**config.mk**
```make
export PLATFORM = asap7
export DESIGN_NAME = reflet_mem_bridge_flat
export DESIGN_NICKNAME = d
export VERILOG_FILES = /design/src/rtl/reflet_mem_bridge_if.sv /design/src/rtl/reflet_mem_bridge.sv /design/src/flat_wrapper.sv
export SDC_FILE = /design/constraint.sdc
export NUM_CORES = 1
export LEC_CHECK = 0
export ABC_AREA = 1
export BUFFER_PORTS_ARGS = -buffer_cell BUFx2_ASAP7_75t_R
export CORE_AREA = 1 1 11.2 11.4
export CORNER = WC
export DETAILED_ROUTE_END_ITERATION = 8
export DIE_AREA = 0 0 12.2 12.4
export PLACE_DENSITY = 0.86
export RECOVER_POWER = 100
export SETUP_SLACK_MARGIN = 15.0
export SYNTH_ARGS = -nofsm -noshare
export SYNTH_HDL_FRONTEND = slang
export SYNTH_SLANG_ARGS = --single-unit
export TNS_END_PERCENT = 5
```
**constraint.sdc**
```tcl
# times in ps, capacitances in fF
create_clock -name clk -period 827 [get_ports clk]
set_input_delay 41.35 -clock clk [delete_from_list [all_inputs] [get_ports clk]]
set_output_delay 41.35 -clock clk [all_outputs]
set_load 5 [all_outputs]
```
**src/rtl/reflet_mem_bridge_if.sv**
```systemverilog
// Request/acknowledge memory bus between reflet_mem_bridge (master) and external RAM (slave).
interface reflet_mem_bridge_if #(
  parameter int W = 16
) ();
  logic [W-1:0] bus_addr;
  logic [W-1:0] bus_wdata;
  logic         bus_we;
  logic         bus_req;
  logic         bus_ack;
  logic [W-1:0] bus_rdata;
  logic         bus_error;

  modport master (
    output bus_addr, bus_wdata, bus_we, bus_req, bus_error,
    input  bus_ack, bus_rdata
  );

  modport slave (
    input  bus_addr, bus_wdata, bus_we, bus_req, bus_error,
    output bus_ack, bus_rdata
  );
endinterface

```
**src/rtl/reflet_mem_bridge.sv**
```systemverilog
// One-word read cache with write-through between the CPU RAM port and a req/ack bus.
// Optional bus timeout enabled with `define REFLET_BRIDGE_TIMEOUT_EN.
module reflet_mem_bridge #(
  parameter int wordsize = 16,
  parameter int TIMEOUT  = 255
) (
  input  logic                clk,
  input  logic                reset,
  input  logic                enable_in,
  input  logic [wordsize-1:0] cpu_addr,
  input  logic [wordsize-1:0] cpu_data_out,
  input  logic                cpu_write_en,
  output logic [wordsize-1:0] cpu_data_in,
  output logic                cpu_enable,
  reflet_mem_bridge_if.master bus
);

  localparam int LB = (wordsize > 8) ? $clog2(wordsize / 8) : 0;

  typedef enum logic [1:0] {
    ST_IDLE  = 2'd0,
    ST_READ  = 2'd1,
    ST_WRITE = 2'd2
  } state_e;

  function automatic logic [wordsize-1:0] align_addr(input logic [wordsize-1:0] a);
    align_addr = (a >> LB) << LB;
  endfunction

  state_e              state_q, state_d;
  logic                valid_q, valid_d;
  logic [wordsize-1:0] tag_q, tag_d;
  logic [wordsize-1:0] data_q, data_d;
  logic                wr_done_q, wr_done_d;
  logic [wordsize-1:0] addr_q, addr_d;
  logic [wordsize-1:0] wdata_q, wdata_d;
  logic                we_q, we_d;
  logic                req_q, req_d;
  logic [wordsize-1:0] aligned_s;
  logic                hit_s;

`ifdef REFLET_BRIDGE_TIMEOUT_EN
  localparam int CW = $clog2(TIMEOUT + 1);
  localparam logic [CW-1:0] LIMIT = CW'(TIMEOUT - 1);
  logic [CW-1:0] cnt_q, cnt_d;
  logic          error_q, error_d;
`endif

  assign aligned_s   = align_addr(cpu_addr);
  assign hit_s       = valid_q && (aligned_s == tag_q);
  assign cpu_data_in = data_q;
  assign cpu_enable  = enable_in && (state_q == ST_IDLE) && hit_s && (!cpu_write_en || wr_done_q);

  assign bus.bus_addr  = addr_q;
  assign bus.bus_wdata = wdata_q;
  assign bus.bus_we    = we_q;
  assign bus.bus_req   = req_q;
`ifdef REFLET_BRIDGE_TIMEOUT_EN
  assign bus.bus_error = error_q;
`else
  assign bus.bus_error = 1'b0;
`endif

  // State and cache registers; reset abandons any transaction in flight.
  always_ff @(posedge clk) begin
    if (!reset) begin
      state_q   <= ST_IDLE;
      valid_q   <= 1'b0;
      tag_q     <= '0;
      data_q    <= '0;
      wr_done_q <= 1'b0;
      addr_q    <= '0;
      wdata_q   <= '0;
      we_q      <= 1'b0;
      req_q     <= 1'b0;
`ifdef REFLET_BRIDGE_TIMEOUT_EN
      cnt_q     <= '0;
      error_q   <= 1'b0;
`endif
    end else begin
      state_q   <= state_d;
      valid_q   <= valid_d;
      tag_q     <= tag_d;
      data_q    <= data_d;
      wr_done_q <= wr_done_d;
      addr_q    <= addr_d;
      wdata_q   <= wdata_d;
      we_q      <= we_d;
      req_q     <= req_d;
`ifdef REFLET_BRIDGE_TIMEOUT_EN
      cnt_q     <= cnt_d;
      error_q   <= error_d;
`endif
    end
  end

  // Next-state logic: bus fields are only loaded in IDLE so they stay stable while req is high.
  always_comb begin
    state_d   = state_q;
    valid_d   = valid_q;
    tag_d     = tag_q;
    data_d    = data_q;
    addr_d    = addr_q;
    wdata_d   = wdata_q;
    we_d      = we_q;
    req_d     = req_q;
`ifdef REFLET_BRIDGE_TIMEOUT_EN
    cnt_d     = cnt_q;
    error_d   = 1'b0;
`endif
    // The CPU retires its write strobe on the first enabled cycle after completion.
    if (cpu_enable) begin
      wr_done_d = 1'b0;
    end else begin
      wr_done_d = wr_done_q;
    end

    case (state_q)
      ST_IDLE: begin
        if (cpu_write_en && !wr_done_q) begin
          addr_d  = aligned_s;
          wdata_d = cpu_data_out;
          we_d    = 1'b1;
          req_d   = 1'b1;
          state_d = ST_WRITE;
`ifdef REFLET_BRIDGE_TIMEOUT_EN
          cnt_d   = '0;
`endif
        end else if (!hit_s) begin
          addr_d  = aligned_s;
          we_d    = 1'b0;
          req_d   = 1'b1;
          state_d = ST_READ;
`ifdef REFLET_BRIDGE_TIMEOUT_EN
          cnt_d   = '0;
`endif
        end else begin
          state_d = ST_IDLE;
        end
      end
      ST_READ: begin
        if (bus.bus_ack) begin
          tag_d   = addr_q;
          data_d  = bus.bus_rdata;
          valid_d = 1'b1;
          req_d   = 1'b0;
          state_d = ST_IDLE;
`ifdef REFLET_BRIDGE_TIMEOUT_EN
        end else if (cnt_q == LIMIT) begin
          // A dead bus reads as zero so the CPU can make progress.
          tag_d   = addr_q;
          data_d  = '0;
          valid_d = 1'b1;
          req_d   = 1'b0;
          error_d = 1'b1;
          state_d = ST_IDLE;
        end else begin
          cnt_d   = cnt_q + 1'b1;
        end
`else
        end else begin
          state_d = ST_READ;
        end
`endif
      end
      ST_WRITE: begin
        if (bus.bus_ack) begin
          req_d     = 1'b0;
          wr_done_d = 1'b1;
          state_d   = ST_IDLE;
          if (tag_q == addr_q) begin
            data_d = wdata_q;
          end else begin
            data_d = data_q;
          end
`ifdef REFLET_BRIDGE_TIMEOUT_EN
        end else if (cnt_q == LIMIT) begin
          req_d     = 1'b0;
          wr_done_d = 1'b1;
          error_d   = 1'b1;
          state_d   = ST_IDLE;
        end else begin
          cnt_d     = cnt_q + 1'b1;
        end
`else
        end else begin
          state_d = ST_WRITE;
        end
`endif
      end
      default: begin
        req_d   = 1'b0;
        state_d = ST_IDLE;
      end
    endcase
  end

endmodule

```
**src/flat_wrapper.sv**
```systemverilog
// flat-port wrapper written by rule: the top's interface ports become plain ports
module reflet_mem_bridge_flat 
#(
  parameter int wordsize = 16,
  parameter int TIMEOUT  = 255
)
  (clk, reset, enable_in, cpu_addr, cpu_data_out, cpu_write_en, cpu_data_in, cpu_enable, bus_bus_addr, bus_bus_wdata, bus_bus_we, bus_bus_req, bus_bus_error, bus_bus_ack, bus_bus_rdata);
  reflet_mem_bridge_if #(.W(16)) bus_i ();
  input  logic clk;
  input  logic reset;
  input  logic enable_in;
  input  logic [wordsize-1:0] cpu_addr;
  input  logic [wordsize-1:0] cpu_data_out;
  input  logic cpu_write_en;
  output logic [wordsize-1:0] cpu_data_in;
  output logic cpu_enable;
  output wire logic [$bits(bus_i.bus_addr)-1:0] bus_bus_addr;
  output wire logic [$bits(bus_i.bus_wdata)-1:0] bus_bus_wdata;
  output wire logic [$bits(bus_i.bus_we)-1:0] bus_bus_we;
  output wire logic [$bits(bus_i.bus_req)-1:0] bus_bus_req;
  output wire logic [$bits(bus_i.bus_error)-1:0] bus_bus_error;
  input wire logic [$bits(bus_i.bus_ack)-1:0] bus_bus_ack;
  input wire logic [$bits(bus_i.bus_rdata)-1:0] bus_bus_rdata;
  assign bus_bus_addr = bus_i.bus_addr;
  assign bus_bus_wdata = bus_i.bus_wdata;
  assign bus_bus_we = bus_i.bus_we;
  assign bus_bus_req = bus_i.bus_req;
  assign bus_bus_error = bus_i.bus_error;
  assign bus_i.bus_ack = bus_bus_ack;
  assign bus_i.bus_rdata = bus_bus_rdata;
  reflet_mem_bridge #(.wordsize(wordsize), .TIMEOUT(TIMEOUT)) u_core (.clk(clk), .reset(reset), .enable_in(enable_in), .cpu_addr(cpu_addr), .cpu_data_out(cpu_data_out), .cpu_write_en(cpu_write_en), .cpu_data_in(cpu_data_in), .cpu_enable(cpu_enable), .bus(bus_i));
endmodule
```
# Word level (Yosys, flattened, before mapping)
# Index checks and enable logic that the tools add are counted.
# classes
n_eq_ne,10
muxes,20
n_reduce_logical,16
# op_table
operator,n
$mux 16,5
$eq 16x16->1,2
$pmux 16 s2,1
$mux 1,10
$reduce_and 2->1,4
$ne 2x2->1 const B,3
$pmux 2 s3,1
$logic_and 1x1->1,5
$mux 2,2
$ne 2x1->1 const B,2
$reduce_and 4->1,1
$ne 3x3->1 const B,1
$eq 2x1->1 const B,1
$eq 2x2->1 const B,1
$logic_not 1->1,2
$logic_not 2->1,1
$pmux 1 s2,1
$reduce_bool 2->1,1
$reduce_or 2->1,1
$logic_or 1x1->1,1
# word_totals
reg_bits,70
in_bits,53
elab_cells,55

# Depth between registers and ports, before layout
# depth
depth_word,7
depth_mapped,10

# Worst setup path after synthesis
# No wires, ideal clock.
# synth_path
path_type,register -> register
from,register u_core.tag_q[1]
to,register u_core.addr_q[10] (netlist: u_core.bus.bus_addr[10])
arrival_time_ps,377.0
required_ps,797.1
slack_ps,420.2
stages_incl_launch_ff,10
path_buffers,1
synth_period_minus_slack_ps,406.8
path_cell_list,DFFHQNx1 OR2x2 NAND2x1 INVx1 NAND2x1 NOR2x1 AOI21x1 BUFx6f OAI21x1 AOI21x1
# synth_via
elab_chain_len,4
# synth_lines
element,line,source
from (decl),reflet_mem_bridge.sv:32,"logic [wordsize-1:0] tag_q, tag_d;"
from (signal assigned),reflet_mem_bridge.sv:83,tag_q <= tag_d;
$eq 16x16->1,reflet_mem_bridge.sv:50,assign hit_s = valid_q && (aligned_s == tag_q);
$logic_and 1x1->1,reflet_mem_bridge.sv:50,
$ne 2x2->1 (no source line),-,
$reduce_and 2->1 (no source line),-,
to (signal assigned),reflet_mem_bridge.sv:86,addr_q <= addr_d;
to (decl),reflet_mem_bridge.sv:35,"logic [wordsize-1:0] addr_q, addr_d;"
# No other way between the ends.
# A chain may end at the register's enable or synchronous reset.

# Worst setup path in the final report
# layout_path
from,register u_core.state_q[0]
to,register u_core.wdata_q[6] (netlist: u_core.bus.bus_wdata[6])
# layout_via
elab_chain_len,2
# layout_lines
element,line,source
from (decl),reflet_mem_bridge.sv:30,"state_e state_q, state_d;"
from (signal assigned),reflet_mem_bridge.sv:81,state_q <= state_d;
$logic_not 2->1,reflet_mem_bridge.sv:118,case (state_q)
$reduce_and 2->1 (no source line),-,
to (signal assigned),reflet_mem_bridge.sv:87,wdata_q <= wdata_d;
to (decl),reflet_mem_bridge.sv:36,"logic [wordsize-1:0] wdata_q, wdata_d;"
# No other way between the ends.

==> flow_metrics.tcl <==
set metrics [dict create \
    grtUsageTotal_pct 10.88 \
    cpMostUsedCell "INVx1" \
    cp_max_fo 33 \
    fin_tns_setup_ps 0 \
    slowest_delay_ps 234 \
    worstMarginPinSlew_ps 530.8 \
    vdd_drop_max_uv 1675 \
    clk_latency_ps 101 \
    diodes 0 \
    switching_power_uw 82.19 \
    ys_seq_area_share_pct 33.03 \
    hpwl_um 922.9 \
    setup_ws_ps 170.2 \
    placed_cell_area_um2 67.37 \
    die_y_um 12.40 \
    p_seq_share_pct 39.4 \
    drv_cap 0 \
    dp.cells 631 \
    vias_per_cell 6.404 \
    syn_area_um2 60.03 \
    path_depth 5 \
    min-delay-path-class "input port to register" \
    finalHoldViolCount 0 \
    critPathLaunchType "register" \
    drive_gt1_share_pct 47.16 \
    crit_type "register to register" \
    grt_max_degree 34 \
    vias 4656 \
    synth_area_leaders "DFFHQNx1, OA21x2, AOI21x1" \
    power_density_nw_per_um2 3142 \
    synthArstFlopShare_pct 0 \
    cts_tree "done" \
    rsz0062_at_grt "no" \
    cpLargestDelayFamily "buffers and inverters" \
    synthCells 479 \
    cp.arrival_ps 732 \
    crit_buf_inv 2 \
    yosys.area.top_type_share_pct 33.03 \
    status "complete, but fails checks" \
    intPower_uw 152.8 \
    end_kind "register" \
    period_share_pct 79.42 \
    cts-root-buf "BUFx2" \
    power_uw 235.8 \
    seqCellArea_um2 19.83 \
    htree_levels 3 \
    area_growth_pct 25.04 \
    core_region_area_um2 104.2 \
    dieArea_um2 151.3 \
    fin_crit_ps 656.8 \
    path_cells "AND2x2 -> INVx1 -> NOR2x1 -> INVx1 -> OA21x2" \
    finalNetCount 699 \
    skew_ps 10.91 \
    combPwrFrac_pct 35.9 \
    postLayoutCellArea_um2 75.06 \
    clockBufferDepth 2 \
    die-width_um 12.20 \
    synth_common_cells "INVx1, DFFHQNx1, OA21x2" \
    synth_top_cell_by_area "DFFHQNx1" \
    ys_ff_latch 68 \
    gr-total-overflow 0 \
    finalNonFillerCells 727 \
    drcViolationCount 0 \
    rows 38 \
    failed_checks "slew limit" \
    dpl_worst_slack_ps 265.7 \
    routed_wl_um 1317 \
    clockPowerShare_pct 24.7 \
    gp_congestion 0.5763 \
    synth_cell_types 29 \
    io_buffers 101 \
    post-cts-setup-buffer-count 0 \
    fmax_mhz 1523 \
    synth_ff_type "DFFHQNx1" \
    grt_pass1_wl_um 2115 \
    top_level_ports 105 \
    clk_pin_slew_ps 53 \
    drv_slew 34 \
    wl_m4_um 117 \
    wl_m2_um 486 \
    initial_core_util_pct 57.63 \
    synthesis.area_per_instance_um2 0.1253 \
    grt_pass1_vias 4650 \
    cts_buffers 9 \
    nFillCells 494 \
    wl_per_cell_um 1.812 \
    hold_depth 5 \
    power.leakage_uw 0.8735 \
    yosysWarnings 1 \
    dr.pass1.iters 4 \
    crit_slowest_cell "INVx1" \
    required_ps 902 \
    drt_iter0_markers 67 \
    multi_input_area_um2 34.31 \
    clock_sinks 68 \
    netSwitchingFraction_pct 34.85 \
    ant_nets 0 \
    yosysMostFrequentCell "INVx1" \
    wl_m3_um 637 \
    setup_violations 0 \
    maxSlewHeadroom_pct -65.87 \
    rr_worst_depth 5 \
]
==> worst paths after layout <==
| kind | start | end | slack (ps) |
|---|---|---|---|
| setup / recovery | u_core.state_q[0] | u_core.bus.bus_wdata[6] | 170 |
| hold / removal | enable_in | u_core.wr_done_q | 9 |
| setup reg to reg | u_core.state_q[0] | u_core.bus.bus_wdata[6] | 170 |
| hold reg to reg | u_core.tag_q[11] | u_core.tag_q[11] | 90 |
==> kinds of logic after synthesis <==
kind of cell / Yosys count / share of synthesized area [%]
simple gates: 125 / 21.18
buf+inv: 103 / 9.740
compound gates: 147 / 26.62
flops: 68 / 33.03
other cells: 1 / 0.07287
xor+xnor: 35 / 9.351
==> worst register-to-register path, stage by stage (launching register included) <==
cell	delay, ps
DFFHQNx1	160
AND2x2	76
INVx1	31
NOR2x1	24
INVx1	234
OA21x2	110
==> what timing repair did <==
item                       4_1_cts  5_1_grt
resized for setup                0        0
hold buffers                    73        7
hold endpoints to repair        48        7
setup endpoints to repair        0        0
==> power by group through the flow <==
stage               sequential [µW]  clock, µW  combinational, µW
floorplan                      94.7          0               66.5
global placement               96.0          0               78.0
detailed placement             96.2          0               79.0
CTS                            92.9       58.1               83.9
global route                   93.5       60.8               88.1
finish                         92.9       58.2               84.8
==> layer usage <==
| metal | part of all wire, % | vias to the layer above | GRT usage [%] |
|---|---|---|---|
| M5 | 5.8 | 0 | 5.147 |
| M6 | 0 | 0 | 0 |
| M7 | 0 | - | 0 |
| M1 | - | 1865 | - |
| M3 | 48 | 275 | 22.32 |
| M2 | 37 | 2440 | 23.15 |
| M4 | 8.9 | 76 | 2.605 |
==> through the flow <==
stage          hold slack [ps]  util (%)
2_1_floorplan            45.24         -
3_3_place_gp             79.00     64.68
3_5_place_dp             81.00     64.68
4_1_cts                 0.8543     71.60
5_1_grt                0.09774     72.06
6_report                 9.426     72.06
==> sequential cells by signal (all words and copies together) (netlist names) <==
name	count
u_core.tag_q	15
u_core.state_q	2
u_core.bus.bus_req	1
u_core.bus.bus_we	1
u_core.wr_done_q	1
u_core.valid_q	1
u_core.bus.bus_addr	15
u_core.cpu_data_in	16
u_core.bus.bus_wdata	16
==> area by class of cell <==
cell class,instances,area share [%]
multi-input combinational,307,45.71
sequential,68,26.42
timing repair buffer,186,18.07
inverter,72,4.235
tap,76,2.953
clock buffer,13,2.156
clock inverter,3,0.3497
tie,2,0.1166
==> placed cells by master, fill, tap and decap left out, drive strengths merged, types with 20 or more instances in the layout <==
cell type    n
BUF        199
INV         75
DFFHQN      68
OA21        42
NOR2        40
AOI21       35
OAI21       34
AO21        28
XOR2        22
AND2        22
NAND2       21
NAND3       20
Power figures use the tool's default switching activity.
